Note: the PDK is modified. The flow below ran on ASAP7 with modified .lib files, in which the cells' delays, pin capacitances and power were randomly rescaled. The results are therefore not those of the original ASAP7. The other PDK files (.lef, .gds, wire RC) are unchanged.

$ cat src/rtl/accum_warp_looper_memofs_pipe.sv
// AccumWarpLooper memory-offset pipeline: strided/shuffled per-warp offsets -> ND offset -> linear address.
// Optional out-of-bounds flag enabled by defining MEMOFS_OOB_CHECK_EN.
module accum_warp_looper_memofs_pipe #(
  parameter  int N_CFG   = 4,
  parameter  int ABW     = 16,
  parameter  int WBW     = 10,
  parameter  int VDIM    = 2,
  parameter  int DIM     = 2,
  parameter  int SF_BW   = 4,
  parameter  int SS_BW   = 3,
  localparam int NCFG_BW = $clog2(N_CFG + 1),
  localparam int SHW     = (DIM > 1) ? $clog2(DIM) : 1
) (
  input  logic                            i_clk,
  input  logic                            i_rst,
  input  logic                            src_rdy,
  output logic                            src_ack,
  input  logic [NCFG_BW-1:0]              i_id,
  input  logic [VDIM-1:0][WBW-1:0]        i_bofs,
  input  logic [VDIM-1:0][WBW-1:0]        i_aofs,
  input  logic                            i_retire,
  input  logic                            i_islast,
  input  logic [VDIM-1:0][SHW-1:0]        i_global_bshuf,
  input  logic [VDIM-1:0][SHW-1:0]        i_global_ashuf,
  input  logic [VDIM-1:0][SF_BW-1:0]      i_bstride_frac,
  input  logic [VDIM-1:0][SF_BW-1:0]      i_astride_frac,
  input  logic [VDIM-1:0][SS_BW-1:0]      i_bstride_shamt,
  input  logic [VDIM-1:0][SS_BW-1:0]      i_astride_shamt,
  input  logic [ABW-1:0]                  i_linear,
  input  logic [DIM-1:0][ABW-1:0]         i_mboundary,
  output logic                            dst_rdy,
  input  logic                            dst_ack,
  output logic [NCFG_BW-1:0]              o_id,
  output logic                            o_retire,
  output logic                            o_islast,
  output logic [VDIM-1:0][WBW-1:0]        o_bofs,
  output logic [DIM-1:0][WBW-1:0]         o_mofs_nd,
  output logic [ABW-1:0]                  o_linear,
  output logic                            o_oob
);

  localparam int PW = WBW + SF_BW;

  // Stride product is shifted inside the wider product width, then truncated to WBW.
  function automatic logic [WBW-1:0] stride_f(input logic [WBW-1:0]   ofs,
                                              input logic [SF_BW-1:0] frac,
                                              input logic [SS_BW-1:0] shamt);
    logic [PW-1:0] prod;
    prod = PW'(ofs) * PW'(frac);
    prod = prod << shamt;
    return WBW'(prod);
  endfunction

  function automatic logic [ABW-1:0] scale_f(input logic [WBW-1:0] ofs,
                                             input logic [ABW-1:0] extent);
    logic [ABW-1:0] ofs_z;
    ofs_z = ABW'(ofs);
    return ofs_z * extent;
  endfunction

  logic vld_p0_q, vld_p0_d, vld_p1_q, vld_p1_d, vld_p2_q, vld_p2_d;
  logic ld_p0, ld_p1, ld_p2;

  logic [VDIM-1:0][WBW-1:0]   bstride_p0_q, bstride_p0_d, astride_p0_q, astride_p0_d;
  logic [VDIM-1:0][SHW-1:0]   bshuf_p0_q, bshuf_p0_d, ashuf_p0_q, ashuf_p0_d;
  logic [ABW-1:0]             linear_p0_q, linear_p0_d;
  logic [DIM-1:0][ABW-1:0]    mb_p0_q, mb_p0_d;
  logic [NCFG_BW-1:0]         id_p0_q, id_p0_d;
  logic                       retire_p0_q, retire_p0_d, islast_p0_q, islast_p0_d;
  logic [VDIM-1:0][WBW-1:0]   bofs_p0_q, bofs_p0_d;

  logic [DIM-1:0][WBW-1:0]    mofs_sum;
  logic [DIM-1:0][WBW-1:0]    mofs_p1_q, mofs_p1_d;
  logic [ABW-1:0]             linear_p1_q, linear_p1_d;
  logic [DIM-1:0][ABW-1:0]    mb_p1_q, mb_p1_d;
  logic [NCFG_BW-1:0]         id_p1_q, id_p1_d;
  logic                       retire_p1_q, retire_p1_d, islast_p1_q, islast_p1_d;
  logic [VDIM-1:0][WBW-1:0]   bofs_p1_q, bofs_p1_d;

  logic [ABW-1:0]             lin_sum;
  logic [DIM-1:0][WBW-1:0]    mofs_p2_q, mofs_p2_d;
  logic [ABW-1:0]             linear_p2_q, linear_p2_d;
  logic [NCFG_BW-1:0]         id_p2_q, id_p2_d;
  logic                       retire_p2_q, retire_p2_d, islast_p2_q, islast_p2_d;
  logic [VDIM-1:0][WBW-1:0]   bofs_p2_q, bofs_p2_d;

  // A stage loads when its upstream holds an item and it is empty or draining this cycle.
  always_comb begin
    ld_p2    = vld_p1_q && (!vld_p2_q || dst_ack);
    ld_p1    = vld_p0_q && (!vld_p1_q || ld_p2);
    ld_p0    = src_rdy  && (!vld_p0_q || ld_p1);
    vld_p2_d = ld_p2 || (vld_p2_q && !dst_ack);
    vld_p1_d = ld_p1 || (vld_p1_q && !ld_p2);
    vld_p0_d = ld_p0 || (vld_p0_q && !ld_p1);
  end

  assign src_ack = ld_p0 && i_rst;

  always_ff @(posedge i_clk or negedge i_rst) begin
    if (!i_rst) begin
      vld_p0_q <= 1'b0;
      vld_p1_q <= 1'b0;
      vld_p2_q <= 1'b0;
    end else begin
      vld_p0_q <= vld_p0_d;
      vld_p1_q <= vld_p1_d;
      vld_p2_q <= vld_p2_d;
    end
  end

  // ---- stage 0: per-offset strides, sample all config ----
  always_comb begin
    bstride_p0_d = bstride_p0_q;
    astride_p0_d = astride_p0_q;
    bshuf_p0_d   = bshuf_p0_q;
    ashuf_p0_d   = ashuf_p0_q;
    linear_p0_d  = linear_p0_q;
    mb_p0_d      = mb_p0_q;
    id_p0_d      = id_p0_q;
    retire_p0_d  = retire_p0_q;
    islast_p0_d  = islast_p0_q;
    bofs_p0_d    = bofs_p0_q;
    if (ld_p0) begin
      for (int v = 0; v < VDIM; v++) begin
        bstride_p0_d[v] = stride_f(i_bofs[v], i_bstride_frac[v], i_bstride_shamt[v]);
        astride_p0_d[v] = stride_f(i_aofs[v], i_astride_frac[v], i_astride_shamt[v]);
      end
      bshuf_p0_d  = i_global_bshuf;
      ashuf_p0_d  = i_global_ashuf;
      linear_p0_d = i_linear;
      mb_p0_d     = i_mboundary;
      id_p0_d     = i_id;
      retire_p0_d = i_retire;
      islast_p0_d = i_islast;
      bofs_p0_d   = i_bofs;
    end
  end

  // ---- stage 1: shuffle strides onto memory dims ----
  always_comb begin
    mofs_sum = '0;
    for (int d = 0; d < DIM; d++) begin
      for (int v = 0; v < VDIM; v++) begin
        if (bshuf_p0_q[v] == SHW'(d)) mofs_sum[d] = mofs_sum[d] + bstride_p0_q[v];
        if (ashuf_p0_q[v] == SHW'(d)) mofs_sum[d] = mofs_sum[d] + astride_p0_q[v];
      end
    end
  end

  always_comb begin
    mofs_p1_d   = mofs_p1_q;
    linear_p1_d = linear_p1_q;
    mb_p1_d     = mb_p1_q;
    id_p1_d     = id_p1_q;
    retire_p1_d = retire_p1_q;
    islast_p1_d = islast_p1_q;
    bofs_p1_d   = bofs_p1_q;
    if (ld_p1) begin
      mofs_p1_d   = mofs_sum;
      linear_p1_d = linear_p0_q;
      mb_p1_d     = mb_p0_q;
      id_p1_d     = id_p0_q;
      retire_p1_d = retire_p0_q;
      islast_p1_d = islast_p0_q;
      bofs_p1_d   = bofs_p0_q;
    end
  end

  always_ff @(posedge i_clk) begin
    bstride_p0_q <= bstride_p0_d;
    astride_p0_q <= astride_p0_d;
    bshuf_p0_q   <= bshuf_p0_d;
    ashuf_p0_q   <= ashuf_p0_d;
    linear_p0_q  <= linear_p0_d;
    mb_p0_q      <= mb_p0_d;
    id_p0_q      <= id_p0_d;
    retire_p0_q  <= retire_p0_d;
    islast_p0_q  <= islast_p0_d;
    bofs_p0_q    <= bofs_p0_d;
    mofs_p1_q    <= mofs_p1_d;
    linear_p1_q  <= linear_p1_d;
    mb_p1_q      <= mb_p1_d;
    id_p1_q      <= id_p1_d;
    retire_p1_q  <= retire_p1_d;
    islast_p1_q  <= islast_p1_d;
    bofs_p1_q    <= bofs_p1_d;
  end

  // ---- stage 2: row-major linearisation; dim d is scaled by the extent of dim d+1 ----
  always_comb begin
    lin_sum = linear_p1_q;
    for (int d = 0; d < DIM - 1; d++) lin_sum = lin_sum + scale_f(mofs_p1_q[d], mb_p1_q[d+1]);
    lin_sum = lin_sum + ABW'(mofs_p1_q[DIM-1]);
  end

  always_comb begin
    mofs_p2_d   = mofs_p2_q;
    linear_p2_d = linear_p2_q;
    id_p2_d     = id_p2_q;
    retire_p2_d = retire_p2_q;
    islast_p2_d = islast_p2_q;
    bofs_p2_d   = bofs_p2_q;
    if (ld_p2) begin
      mofs_p2_d   = mofs_p1_q;
      linear_p2_d = lin_sum;
      id_p2_d     = id_p1_q;
      retire_p2_d = retire_p1_q;
      islast_p2_d = islast_p1_q;
      bofs_p2_d   = bofs_p1_q;
    end
  end

  always_ff @(posedge i_clk or negedge i_rst) begin
    if (!i_rst) begin
      mofs_p2_q   <= '0;
      linear_p2_q <= '0;
      id_p2_q     <= '0;
      retire_p2_q <= 1'b0;
      islast_p2_q <= 1'b0;
      bofs_p2_q   <= '0;
    end else begin
      mofs_p2_q   <= mofs_p2_d;
      linear_p2_q <= linear_p2_d;
      id_p2_q     <= id_p2_d;
      retire_p2_q <= retire_p2_d;
      islast_p2_q <= islast_p2_d;
      bofs_p2_q   <= bofs_p2_d;
    end
  end

`ifdef MEMOFS_OOB_CHECK_EN
  logic oob_p2_q, oob_p2_d;

  always_comb begin
    oob_p2_d = oob_p2_q;
    if (ld_p2) begin
      oob_p2_d = 1'b0;
      for (int d = 0; d < DIM; d++) begin
        if (ABW'(mofs_p1_q[d]) >= mb_p1_q[d]) oob_p2_d = 1'b1;
      end
    end
  end

  always_ff @(posedge i_clk or negedge i_rst) begin
    if (!i_rst) oob_p2_q <= 1'b0;
    else        oob_p2_q <= oob_p2_d;
  end

  assign o_oob = oob_p2_q;
`else
  // Extent of the outermost dim only matters to the bounds check.
  logic mb0_unused;
  assign mb0_unused = ^mb_p1_q[0];
  assign o_oob      = 1'b0;
`endif

  assign dst_rdy   = vld_p2_q;
  assign o_id      = id_p2_q;
  assign o_retire  = retire_p2_q;
  assign o_islast  = islast_p2_q;
  assign o_bofs    = bofs_p2_q;
  assign o_mofs_nd = mofs_p2_q;
  assign o_linear  = linear_p2_q;

endmodule

$ cat config.mk
export PLATFORM = asap7
export DESIGN_NAME = accum_warp_looper_memofs_pipe
export DESIGN_NICKNAME = d
export VERILOG_FILES = /design/src/rtl/accum_warp_looper_memofs_pipe.sv
export SDC_FILE = /design/constraint.sdc
export NUM_CORES = 1
export LEC_CHECK = 0
export BC_NLDM_LIB_FILES = /design/modified/asap7sc7p5t_AO_RVT_FF_nldm_211120.lib /design/modified/asap7sc7p5t_INVBUF_RVT_FF_nldm_220122.lib /design/modified/asap7sc7p5t_OA_RVT_FF_nldm_211120.lib /design/modified/asap7sc7p5t_SIMPLE_RVT_FF_nldm_211120.lib /design/modified/asap7sc7p5t_SEQ_RVT_FF_nldm_220123.lib
export BUFFER_PORTS_ARGS = -buffer_cell BUFx2_ASAP7_75t_R
export CORE_UTILIZATION = 40
export CORNER = BC
export DETAILED_ROUTE_END_ITERATION = 8
export GPL_ROUTABILITY_DRIVEN = 0
export PLACE_DENSITY = 0.59
export SETUP_SLACK_MARGIN = 2.0
export SYNTH_ARGS = -nofsm -noshare
export SYNTH_HDL_FRONTEND = slang
export SYNTH_SLANG_ARGS = --single-unit
$ cat constraint.sdc
# times in ps, capacitances in fF
create_clock -name i_clk -period 968 [get_ports i_clk]
set_clock_uncertainty 10 [all_clocks]
set_input_delay 193.6 -clock i_clk [delete_from_list [all_inputs] [get_ports i_clk]]
set_output_delay 193.6 -clock i_clk [all_outputs]
set_load 0.5 [all_outputs]
$ cat asap7_excerpts/config.mk
# Excerpt of asap7/config.mk
# The design's config.mk overrides what is set with ?=.
export DONT_USE_CELLS          = *x1p*_ASAP7* *xp*_ASAP7*
export DONT_USE_CELLS          += SDF* ICG*
export IO_PLACER_H             ?= M4
export IO_PLACER_V             ?= M5
export MIN_ROUTING_LAYER       ?= M2
export MIN_CLK_ROUTING_LAYER   ?= M4
export MAX_ROUTING_LAYER       ?= M7
$ cat asap7_excerpts/tech.lef
# Excerpt of asap7/lef/asap7_tech_1x_201209.lef
LAYER M2
  TYPE ROUTING ;
  DIRECTION HORIZONTAL ;
  WIDTH 0.018 ;
  PITCH 0.045 0.036 ;
END M2
LAYER M3
  TYPE ROUTING ;
  DIRECTION VERTICAL ;
  PITCH 0.036 ;
  WIDTH 0.018 ;
END M3
LAYER M4
  TYPE ROUTING ;
  DIRECTION HORIZONTAL ;
  PITCH 0.048 ;
  WIDTH 0.024 ;
END M4
LAYER M5
  TYPE ROUTING ;
  DIRECTION VERTICAL ;
  PITCH 0.048 ;
  WIDTH 0.024 ;
END M5
LAYER M6
  TYPE ROUTING ;
  DIRECTION HORIZONTAL ;
  PITCH 0.064 ;
  WIDTH 0.032 ;
END M6
LAYER M7
  TYPE ROUTING ;
  DIRECTION VERTICAL ;
  PITCH 0.064 ;
  WIDTH 0.032 ;
  TYPE ROUTING ;
  DIRECTION VERTICAL ;
END M7
# Excerpt of asap7/lef/asap7sc7p5t_28_R_1x_220121a.lef
SITE asap7sc7p5t
  CLASS CORE ;
  SIZE 0.054 BY 0.270 ;
END asap7sc7p5t
$ cat asap7_excerpts/setRC.tcl
# Excerpt of asap7/setRC.tcl
# Resistance in kohm and capacitance in fF, per um of wire. Final timing uses extracted values instead.
set_layer_rc -layer M2 -resistance 4.62311E-02 -capacitance 1.84542E-01
set_layer_rc -layer M3 -resistance 3.63251E-02 -capacitance 1.53955E-01
set_layer_rc -layer M4 -resistance 2.03083E-02 -capacitance 1.89434E-01
set_layer_rc -layer M5 -resistance 1.93005E-02 -capacitance 1.71593E-01
set_layer_rc -layer M6 -resistance 1.18619E-02 -capacitance 1.76146E-01
set_layer_rc -layer M7 -resistance 1.25311E-02 -capacitance 1.47030E-01
set_wire_rc -signal -resistance 3.23151E-02 -capacitance 1.73323E-01
set_wire_rc -clock -resistance 5.13971E-02 -capacitance 1.44549E-01
$ cat asap7_excerpts/modified/cells.lib
/* Modified .lib (not the original ASAP7 values) */
/* An excerpt, not the whole library; the values are the modified ones that the flow read. It holds,
   for a selection of cell families, the type with the most total area after synthesis. It also
   covers part of the worst setup path after synthesis. Some of that path's arcs have their delay
   table, with only the index points near the path's slews and loads. Of an arc's conditions, only
   those that set its delay on the path are kept. Further tables are examples, with their first few
   index points only. All files have the units and conditions of the first. Other cells, attributes
   and tables are omitted. */
/* /design/modified/asap7sc7p5t_AO_RVT_FF_nldm_211120.lib (modified) */
library (asap7sc7p5t_AO_RVT_FF_nldm_211120) {
  delay_model : table_lookup;
  capacitive_load_unit (1,ff);
  leakage_power_unit : "1pW";
  time_unit : "1ps";
  voltage_unit : "1V";
  input_threshold_pct_fall : 50;
  input_threshold_pct_rise : 50;
  nom_voltage : 0.77;
  output_threshold_pct_fall : 50;
  output_threshold_pct_rise : 50;
  slew_lower_threshold_pct_fall : 10;
  slew_lower_threshold_pct_rise : 10;
  slew_upper_threshold_pct_fall : 90;
  slew_upper_threshold_pct_rise : 90;
  lu_table_template (delay_template_7x7_x1) {
    variable_1 : input_net_transition;
    variable_2 : total_output_net_capacitance;
  }
  cell (AO21x1_ASAP7_75t_R) {
    area : 0.08748;
    leakage_power () {
      value : 80.3748;
    }
    pin (Y) {
      direction : output;
      function : "(A1 * A2) + (B)";
    }
    pin (A1) {
      direction : input;
      capacitance : 0.682009;
    }
    pin (A2) {
      direction : input;
      capacitance : 0.69759;
    }
    pin (B) {
      direction : input;
      capacitance : 0.697909;
    }
  }
  cell (AOI21x1_ASAP7_75t_R) {
    area : 0.11664;
    pin (Y) {
      direction : output;
      function : "(!A1 * !B) + (!A2 * !B)";
      timing () {
        related_pin : "B";
        timing_sense : negative_unate;
        timing_type : combinational;
        when : "(A1 * !A2)";
        cell_rise (delay_template_7x7_x1) {
          index_1 ("10, 20");
          index_2 ("0.36, 0.72");
          values ( \
            "6.11802, 6.87389", \
            "7.68884, 8.69767" \
          );
        }
      }
    }
    pin (A1) {
      direction : input;
      capacitance : 1.36377;
    }
    pin (A2) {
      direction : input;
      capacitance : 1.19875;
    }
    pin (B) {
      direction : input;
      capacitance : 1.36578;
    }
  }
}
/* /design/modified/asap7sc7p5t_INVBUF_RVT_FF_nldm_220122.lib (modified) */
library (asap7sc7p5t_INVBUF_RVT_FF_nldm_211120) {
  lu_table_template (delay_template_7x7_x1) {
    variable_1 : input_net_transition;
    variable_2 : total_output_net_capacitance;
  }
  cell (BUFx2_ASAP7_75t_R) {
    area : 0.0729;
    leakage_power () {
      value : 56.5361;
    }
    pin (Y) {
      direction : output;
      function : "A";
      timing () {
        related_pin : "A";
        timing_sense : positive_unate;
        timing_type : combinational;
        cell_fall (delay_template_7x7_x1) {
          index_1 ("5, 10, 20");
          index_2 ("5.76, 11.52");
          values ( \
            "20.0036, 27.1539", \
            "21.6622, 28.8103", \
            "24.8933, 31.998" \
          );
        }
      }
    }
    pin (A) {
      direction : input;
      capacitance : 0.571272;
    }
  }
  cell (INVx1_ASAP7_75t_R) {
    area : 0.04374;
    leakage_power () {
      value : 33.2685;
    }
    pin (Y) {
      direction : output;
      function : "!A";
      timing () {
        related_pin : "A";
        timing_sense : negative_unate;
        timing_type : combinational;
        cell_rise (delay_template_7x7_x1) {
          index_1 ("20, 40");
          index_2 ("0.72, 1.44, 2.88");
          values ( \
            "8.68634, 11.5546, 16.0743", \
            "11.5826, 15.3862, 21.4407" \
          );
        }
      }
    }
    pin (A) {
      direction : input;
      capacitance : 0.854645;
    }
  }
}
/* /design/modified/asap7sc7p5t_OA_RVT_FF_nldm_211120.lib (modified) */
library (asap7sc7p5t_OA_RVT_FF_nldm_211120) {
  lu_table_template (delay_template_7x7_x1) {
    variable_1 : input_net_transition;
    variable_2 : total_output_net_capacitance;
  }
  cell (OA211x2_ASAP7_75t_R) {
    area : 0.11664;
    pin (Y) {
      direction : output;
      function : "(A1 * B * C) + (A2 * B * C)";
      timing () {
        related_pin : "B";
        timing_sense : positive_unate;
        timing_type : combinational;
        when : "(A1 * A2 * C)";
        cell_fall (delay_template_7x7_x1) {
          index_1 ("5, 10, 20");
          index_2 ("1.44, 2.88, 5.76");
          values ( \
            "23.7809, 26.4583, 30.7113", \
            "25.2537, 27.928, 32.1907", \
            "28.1624, 30.8406, 35.105" \
          );
        }
      }
    }
    pin (A1) {
      direction : input;
      capacitance : 0.503284;
    }
    pin (A2) {
      direction : input;
      capacitance : 0.53049;
    }
    pin (B) {
      direction : input;
      capacitance : 0.406426;
    }
    pin (C) {
      direction : input;
      capacitance : 0.415953;
    }
  }
  cell (OA21x2_ASAP7_75t_R) {
    area : 0.10206;
    leakage_power () {
      value : 116.025;
    }
    pin (Y) {
      direction : output;
      function : "(A1 * B) + (A2 * B)";
    }
    pin (A1) {
      direction : input;
      capacitance : 0.575072;
    }
    pin (A2) {
      direction : input;
      capacitance : 0.603096;
    }
    pin (B) {
      direction : input;
      capacitance : 0.591779;
    }
  }
}
/* /design/modified/asap7sc7p5t_SIMPLE_RVT_FF_nldm_211120.lib (modified) */
library (asap7sc7p5t_SIMPLE_RVT_FF_nldm_250407) {
  lu_table_template (delay_template_7x7) {
    variable_1 : input_net_transition;
    variable_2 : total_output_net_capacitance;
  }
  power_lut_template (power_template_7x7) {
    variable_1 : input_transition_time;
    variable_2 : total_output_net_capacitance;
  }
  cell (AND2x2_ASAP7_75t_R) {
    area : 0.08748;
    cell_leakage_power : 108.754;
    leakage_power () {
      value : 108.754;
    }
    pin (Y) {
      direction : output;
      function : "(A * B)";
      timing () {
        related_pin : "B";
        timing_sense : positive_unate;
        timing_type : combinational;
        cell_fall (delay_template_7x7) {
          index_1 ("10, 20, 40");
          index_2 ("1.44, 2.88, 5.76");
          values ( \
            "11.6786, 13.3612, 16.2291", \
            "14.0772, 15.7483, 18.6288", \
            "17.6847, 19.4614, 22.4147" \
          );
        }
      }
    }
    pin (A) {
      direction : input;
      capacitance : 0.520285;
    }
    pin (B) {
      direction : input;
      capacitance : 0.53085;
    }
  }
  cell (FAx1_ASAP7_75t_R) {
    area : 0.20412;
    cell_leakage_power : 106.164;
    leakage_power () {
      value : 106.164;
    }
    pin (CON) {
      direction : output;
      function : "(!A * !B) + (!A * !CI) + (!B * !CI)";
      internal_power () {
        related_pin : "CI";
        rise_power (power_template_7x7) {
          index_1 ("5, 10, 20");
          index_2 ("0.72, 1.44, 2.88");
          values ( \
            "1.09376, 1.1013, 1.10685", \
            "1.07767, 1.08948, 1.09968", \
            "1.05234, 1.06957, 1.08628" \
          );
        }
      }
    }
    pin (SN) {
      direction : output;
      function : "(A * B * !CI) + (A * !B * CI) + (!A * B * CI) + (!A * !B * !CI)";
      timing () {
        related_pin : "CON";
        timing_sense : negative_unate;
        timing_type : combinational_fall;
        when : "(A * B * !CI)";
        cell_fall (delay_template_7x7) {
          index_1 ("20, 40");
          index_2 ("0.72, 1.44");
          values ( \
            "13.3037, 16.9139", \
            "16.7325, 21.5795" \
          );
        }
      }
    }
    pin (A) {
      direction : input;
      capacitance : 2.24761;
    }
    pin (B) {
      direction : input;
      capacitance : 2.46618;
    }
    pin (CI) {
      direction : input;
      capacitance : 1.81642;
    }
  }
  cell (NAND2x1_ASAP7_75t_R) {
    area : 0.08748;
    cell_leakage_power : 45.2741;
    leakage_power () {
      value : 45.2741;
    }
    pin (Y) {
      direction : output;
      function : "(!A) + (!B)";
      timing () {
        related_pin : "B";
        timing_sense : negative_unate;
        timing_type : combinational;
        cell_fall (delay_template_7x7) {
          index_1 ("10, 20");
          index_2 ("0.72, 1.44");
          values ( \
            "8.57615, 11.1047", \
            "10.3865, 13.743" \
          );
        }
      }
    }
    pin (A) {
      direction : input;
      capacitance : 1.12214;
    }
    pin (B) {
      direction : input;
      capacitance : 1.12377;
    }
  }
  cell (NOR2x1_ASAP7_75t_R) {
    area : 0.08748;
    cell_leakage_power : 32.111;
    leakage_power () {
      value : 32.111;
    }
    pin (Y) {
      direction : output;
      function : "(!A * !B)";
      timing () {
        related_pin : "A";
        timing_sense : negative_unate;
        timing_type : combinational;
        cell_rise (delay_template_7x7) {
          index_1 ("5, 10");
          index_2 ("0.72, 1.44, 2.88");
          values ( \
            "5.35426, 6.84497, 9.76061", \
            "6.316, 7.85429, 10.7845" \
          );
        }
      }
      internal_power () {
        related_pin : "B";
        rise_power (power_template_7x7) {
          index_1 ("5, 10, 20");
          index_2 ("0.72, 1.44");
          values ( \
            "0.629399, 0.643945", \
            "0.613227, 0.62529", \
            "0.61037, 0.61649" \
          );
        }
      }
    }
    pin (A) {
      direction : input;
      capacitance : 1.40538;
    }
    pin (B) {
      direction : input;
      capacitance : 1.42441;
    }
  }
  cell (OR3x1_ASAP7_75t_R) {
    area : 0.08748;
    cell_leakage_power : 79.3593;
    leakage_power () {
      value : 79.3593;
    }
    pin (Y) {
      direction : output;
      function : "(A) + (B) + (C)";
      timing () {
        related_pin : "B";
        timing_sense : positive_unate;
        timing_type : combinational;
        cell_fall (delay_template_7x7) {
          index_1 ("5, 10");
          index_2 ("0.72, 1.44");
          values ( \
            "15.7579, 17.8607", \
            "16.6253, 18.7227" \
          );
        }
      }
    }
    pin (A) {
      direction : input;
      capacitance : 0.660232;
    }
    pin (B) {
      direction : input;
      capacitance : 0.619319;
    }
    pin (C) {
      direction : input;
      capacitance : 0.652731;
    }
  }
  cell (TIEHIx1_ASAP7_75t_R) {
    area : 0.04374;
    cell_leakage_power : 0.639986;
    leakage_power () {
      value : 0.639986;
    }
    pin (H) {
      direction : output;
      function : "1";
    }
  }
  cell (XNOR2x2_ASAP7_75t_R) {
    area : 0.16038;
    cell_leakage_power : 180.607;
    leakage_power () {
      value : 180.607;
    }
    pin (Y) {
      direction : output;
      function : "(A * B) + (!A * !B)";
      timing () {
        related_pin : "A";
        timing_sense : non_unate;
        timing_type : combinational;
        cell_rise (delay_template_7x7) {
          index_1 ("10, 20, 40");
          index_2 ("1.44, 2.88, 5.76");
          values ( \
            "30.2092, 33.3456, 38.9577", \
            "32.9998, 36.1323, 41.7588", \
            "37.0159, 40.1479, 45.7723" \
          );
        }
      }
    }
    pin (A) {
      direction : input;
      capacitance : 0.974016;
    }
    pin (B) {
      direction : input;
      capacitance : 0.912906;
    }
  }
}
/* /design/modified/asap7sc7p5t_SEQ_RVT_FF_nldm_220123.lib (modified) */
library (asap7sc7p5t_SEQ_RVT_FF_nldm_220123) {
  lu_table_template (delay_template_7x7) {
    variable_1 : input_net_transition;
    variable_2 : total_output_net_capacitance;
  }
  power_lut_template (passive_power_template_7x1) {
    variable_1 : input_transition_time;
  }
  cell (DFFHQNx1_ASAP7_75t_R) {
    area : 0.2916;
    leakage_power () {
      value : 117.544;
    }
    pin (QN) {
      direction : output;
      function : "IQN";
      timing () {
        related_pin : "CLK";
        timing_sense : non_unate;
        timing_type : rising_edge;
        cell_rise (delay_template_7x7) {
          index_1 ("5, 10, 20");
          index_2 ("0.72, 1.44");
          values ( \
            "25.9913, 28.5564", \
            "27.2024, 29.7369", \
            "29.1766, 31.7433" \
          );
        }
      }
    }
    pin (CLK) {
      direction : input;
      capacitance : 0.52201;
      internal_power () {
        when : "(!D * !QN)";
        fall_power (passive_power_template_7x1) {
          index_1 ("5, 10");
          values ( \
            "0.832129, 0.825412" \
          );
        }
      }
    }
    pin (D) {
      direction : input;
      capacitance : 0.62135;
    }
    ff (IQN,IQNN) {
      clocked_on : "CLK";
      next_state : "!D";
    }
  }
}
The following results are with the modified .lib, not the original.
# The excerpt's cells in the synthesized netlist

Instances and area:

| library cell                  | number | total area (um2) |
|---|---|---|
| DFFHQNx1                      | 178    | 51.905 |
| FAx1                          | 178    | 36.333 |
| NOR2x1                        | 218    | 19.071 |
| XNOR2x2                       | 99     | 15.878 |
| AO21x1                        | 181    | 15.834 |
| AND2x2                        | 177    | 15.484 |
| NAND2x1                       | 170    | 14.872 |
| INVx1                         | 314    | 13.734 |
| OA21x2                        | 126    | 12.860 |
| BUFx2                         | 168    | 12.247 |
| AOI21x1                       | 101    | 11.781 |
| OA211x2                       | 78     | 9.098 |
| OR3x1                         | 61     | 5.336 |
| TIEHIx1                       | 1      | 0.044 |
| types not in the excerpt (33) | 502    | 77.711 |
| total                         | 2552   | 312.187 |

# Cell delays on the worst setup path before layout

No wires, ideal clock.

Path kind: input -> register
Input arrival: 193.6 ps

Arcs:

| library cell | arc       | transitions  | input transition (ps) | output load (fF) | arc delay (ps) |
|---|---|---|---|---|---|
| BUFx2        | A -> Y    | fall -> fall | 0.0                   | 9.30             | 22.7 |
| AND2x2       | B -> Y    | fall -> fall | 26.6                  | 2.47             | 16.5 |
| FAx1         | B -> CON  | fall -> rise | 7.6                   | 0.85             | 19.8 |
| FAx1         | CON -> SN | rise -> fall | 31.7                  | 0.85             | 16.1 |
| INVx1        | A -> Y    | fall -> rise | 25.8                  | 2.46             | 16.2 |
| FAx1         | B -> CON  | rise -> fall | 20.6                  | 2.25             | 27.9 |
| FAx1         | CON -> SN | fall -> rise | 38.6                  | 0.85             | 20.8 |
| INVx1        | A -> Y    | rise -> fall | 34.6                  | 2.47             | 16.0 |
| FAx1         | B -> CON  | fall -> rise | 19.8                  | 1.81             | 30.3 |
| FAx1         | CI -> CON | rise -> fall | 44.6                  | 0.85             | 25.0 |
| INVx1        | A -> Y    | fall -> rise | 36.6                  | 1.81             | 16.2 |
| FAx1         | CI -> CON | rise -> fall | 19.9                  | 0.85             | 19.2 |
| INVx1        | A -> Y    | fall -> rise | 36.5                  | 1.81             | 16.2 |
| FAx1         | CI -> CON | rise -> fall | 19.9                  | 0.85             | 19.2 |
| INVx1        | A -> Y    | fall -> rise | 36.6                  | 1.81             | 16.2 |
| FAx1         | CI -> CON | rise -> fall | 19.9                  | 2.25             | 26.4 |
| FAx1         | A -> CON  | fall -> rise | 43.5                  | 0.97             | 28.6 |
| XNOR2x2      | A -> Y    | rise -> fall | 42.8                  | 0.83             | 42.4 |
| XNOR2x2      | B -> Y    | fall -> rise | 10.7                  | 0.97             | 29.2 |
| XNOR2x2      | A -> Y    | rise -> rise | 10.4                  | 1.12             | 29.6 |
| NAND2x1      | B -> Y    | rise -> fall | 11.0                  | 0.40             | 7.6 |
| OA211x2      | B -> Y    | fall -> fall | 12.8                  | 0.62             | 24.6 |
| OR3x1        | B -> Y    | fall -> fall | 8.7                   | 0.40             | 15.5 |
| OA211x2      | B -> Y    | fall -> fall | 5.8                   | 1.36             | 23.9 |
| AOI21x1      | B -> Y    | fall -> rise | 10.3                  | 0.62             | 6.7 |

Arrival: 726.6 ps
Required time: 946.2 ps
Path slack: 219.6 ps

The following results are with the modified .lib, not the original.
==> results.py <==
metrics = {
    "layout": {
        "antennaDiodeCount": 0,
        "drive_above_1_share_pct": 31.5,
        "final_core_util_pct": 42.3,
        "nNetsFinal": 2943,
        "syn2layout_area_growth_pct": 4.96,
        "n_fill_cell": 3877,
    },
    "global_routing": {
        "track_usage_pct": 8.62,
        "grt_max_degree": 77,
        "grt-ovfl-total": 0,
        "grt_pass1_vias": 20100,
        "grt_pass1_wl_um": 10300,
    },
    "clocking": {
        "clk_pin_slew_ps": 15,
        "postCtsHoldBufs": 0,
        "cts_setup_buffers": 0,
        "clock_latency_ps": 67,
        "clockBufferDepth": 3,
        "cts_buffers": 15,
        "cts_max_level": 1,
        "cts_resized": 0,
        "cts_sinks": 242,
        "cts_tree": "built",
        "cts_root_buffer": "BUFx8",
    },
    "timing": {
        "finalSetupViolations": 0,
        "final.setup.worst_slack_ps": 191,
        "totalNegativeSetupSlack_ps": 0,
        "worstMarginPinSlew_ps": 238,
        "fmax_ghz": 1.29,
        "slew_headroom_pct": 25.6,
        "fin_crit_ps": 777,
        "hold_ws_ps": 18.5,
        "post-route-period-util_pct": 80.3,
        "final-hold-violation-count": 0,
        "rsz0062_at_grt": "false",
        "drv_slew": 0,
    },
    "setup_path": {
        "required_ps": 1013,
        "reg2reg_from": "mofs_p1_q[1]$_DFFE_PP_",
        "r2r_setup_slack_ps": 191,
        "endpoint": "o_linear[15]$_DFFE_PN0P_",
        "worst_ep_arrival_time_ps": 823,
        "endpoint_kind": "register",
        "slowest_stage": "FAx1",
        "path_max_fanout": 18,
        "critical_path.startpoint": "mofs_p1_q[1]$_DFFE_PP_",
        "r2r_cells": 19,
        "crit_path_cell_trace": "NOR2x1 -> FAx1 -> FAx1 -> XNOR2x2 -> FAx1 -> INVx1 -> FAx1 -> FAx1 -> INVx1 -> MAJx2 -> MAJx2 -> MAJx2 -> MAJx2 -> MAJx2 -> MAJx2 -> MAJx2 -> MAJx2 -> XNOR2x2 -> OA21x2",
        "timing.critical_path.mode_cell": "MAJx2",
        "start_kind": "register",
        "worst-setup-path-type": "reg -> reg",
        "max_stage_delay_ps": 87,
        "reg2reg_to": "o_linear[15]$_DFFE_PN0P_",
    },
    "place": {
        "place_ws_ps": 193,
        "port_buffers": 175,
        "dp_hpwl_um": 5040,
    },
    "yosys": {
        "synth-seq-cells": 242,
        "synth_area_leaders": "DFFHQNx1, FAx1, DFFASRHQNx1",
        "synthFlopType": "DFFHQNx1",
        "yosysWarnings": 1,
        "synth_xor_area_share_pct": 6.96,
        "syn_area_sq_um": 312,
        "synth_cell_type_count": 47,
        "ys_top_cells_by_count": "INVx1, NOR2x1, AO21x1, DFFHQNx1, FAx1",
        "synth.most_common_cell": "INVx1",
        "synth_comb_area_leader": "simple AND/OR/NAND/NOR gates",
        "yosysSeqAreaShare_pct": 24.4,
        "yosys.area_share.simple_pct": 24.3,
        "syn_area_per_cell_sq_um": 0.122,
        "async_flop_share_pct": 26.4,
        "synthAdderAreaFrac_pct": 13.2,
        "synth_top_area_cell": "DFFHQNx1",
        "synth-compound-area-share_pct": 22.2,
        "synthCells": 2552,
        "synth.top_cell.area_share_pct": 16.6,
    },
    "route": {
        "drt-initial-drc-count": 545,
        "detail_route.vias_per_cell": 7.34,
        "remaining_drc_errors": 0,
        "post_drt_wl_per_cell_um": 2.22,
        "firstDrtPassIters": 4,
        "routed_wl_um": 6430,
        "num_vias": 21300,
        "final_antenna_net_count": 0,
    },
    "die": {
        "dieWidth_um": 29.9,
        "core_sq_um": 775,
        "die_h_um": 29.9,
        "ios": 193,
        "rows": 103,
        "initial_core_util_pct": 40.3,
        "fp.dieArea_sq_um": 896,
    },
    "worst_hold_path": {
        "hp-start": "bofs_p1_q[6]$_DFFE_PP_",
        "worstHoldPathType": "reg -> reg",
    },
    "run": {
        "maxCapViolations": 0,
    },
    "status": {
        "outcome": "finished, final reports clean",
    },
}
## cell usage in the layout (no fill, tap or decap), drive strengths merged, types with 4 or more instances in the layout
cell,count
AND2,177
AND3,96
AND4,16
AND5,7
AO21,182
AO22,7
AO221,21
AO31,4
AO32,16
AOI21,101
AOI211,11
AOI22,8
AOI221,10
BUF,203
DFFASRHQN,64
DFFHQN,178
FA,178
INV,323
MAJ,37
NAND2,171
NAND3,11
NOR2,218
NOR3,7
OA21,126
OA211,78
OA31,10
OAI21,39
OR2,53
OR3,61
OR4,20
OR5,5
TIEHI,64
XNOR2,105
XOR2,30
## state kept, by name, indices dropped and copies added, names as in the netlist, 2 cells and up
name	count
linear_p1_q	16
bofs_p0_q	20
mofs_p1_q	20
o_mofs_nd	20
mb_p0_q	16
o_id	3
bofs_p1_q	20
id_p1_q	3
mb_p1_q	16
bstride_p0_q	20
id_p0_q	3
ashuf_p0_q	2
bshuf_p0_q	2
o_bofs	20
linear_p0_q	16
astride_p0_q	20
o_linear	16
## area by class of cell
type / count / area (sq um) / area share [%]
Tap cell: 258 / 7.52 / 2.30
Tie cell: 65 / 2.84 / 0.868
Sequential cell: 242 / 76.2 / 23.2
Clock inverter: 7 / 0.539 / 0.165
Multi-Input combinational cell: 1811 / 208 / 63.6
Inverter: 316 / 13.9 / 4.23
Timing Repair Buffer: 185 / 13.7 / 4.20
Clock buffer: 18 / 4.67 / 1.42
## critical path, delay by kind of cell (launching register included)
| kind | cells | cell delay, ps |
|---|---|---|
| buf+inv | 2 | 34 |
| xor+xnor | 2 | 71 |
| fa+ha+maj | 13 | 528 |
| flops | 1 | 79 |
| compound gates | 1 | 14 |
| simple gates | 1 | 24 |
## per-stage QoR
| stage | cells | instance area, sq um |
|---|---|---|
| finish | 2902 | 328 |
| global route | 2902 | 328 |
| CTS | 2902 | 328 |
| detailed placement | 2877 | 322 |
| global placement | 2877 | 322 |
| floorplan | 2615 | 315 |
## cell families (layout without fill, tap and decap cells)
family                     count (synthesis)  count (layout)
buffers and inverters                    497             526
other                                      2              65
adders and majority gates                215             215
AOI/OAI and AO/OA                        619             619
and+or+nand+nor                          842             842
xor gates and xnor gates                 135             135
DFF                                      242             242
## how the worst min path moves through the flow
| stage | endpoint | depth (start not counted) |
|---|---|---|
| after floorplan | astride_p0_q[11]$_SDFFCE_PP0P_ | 1 |
| after global placement | mofs_p1_q[12]$_DFFE_PP_ | 1 |
| after global routing | bofs_p1_q[6]$_DFFE_PP_ | 1 |
| final | bofs_p1_q[6]$_DFFE_PP_ | 1 |
| after detailed placement | id_p1_q[1]$_DFFE_PP_ | 1 |
| after CTS | id_p1_q[1]$_DFFE_PP_ | 1 |
## layer usage
layer / part of all wire, % / global-route usage [%] / routed length [um]
M2: 39 / 20.4 / 2510
M7: 0 / 0 / 0
M3: 50 / 18.0 / 3230
M5: 3.7 / 1.96 / 237
M4: 7.0 / 1.52 / 449
M6: 0 / 0 / 0
Power is left out: the tool's default activity adds up to more than one toggle a clock period on the data nets, which glitch-free logic cannot reach.
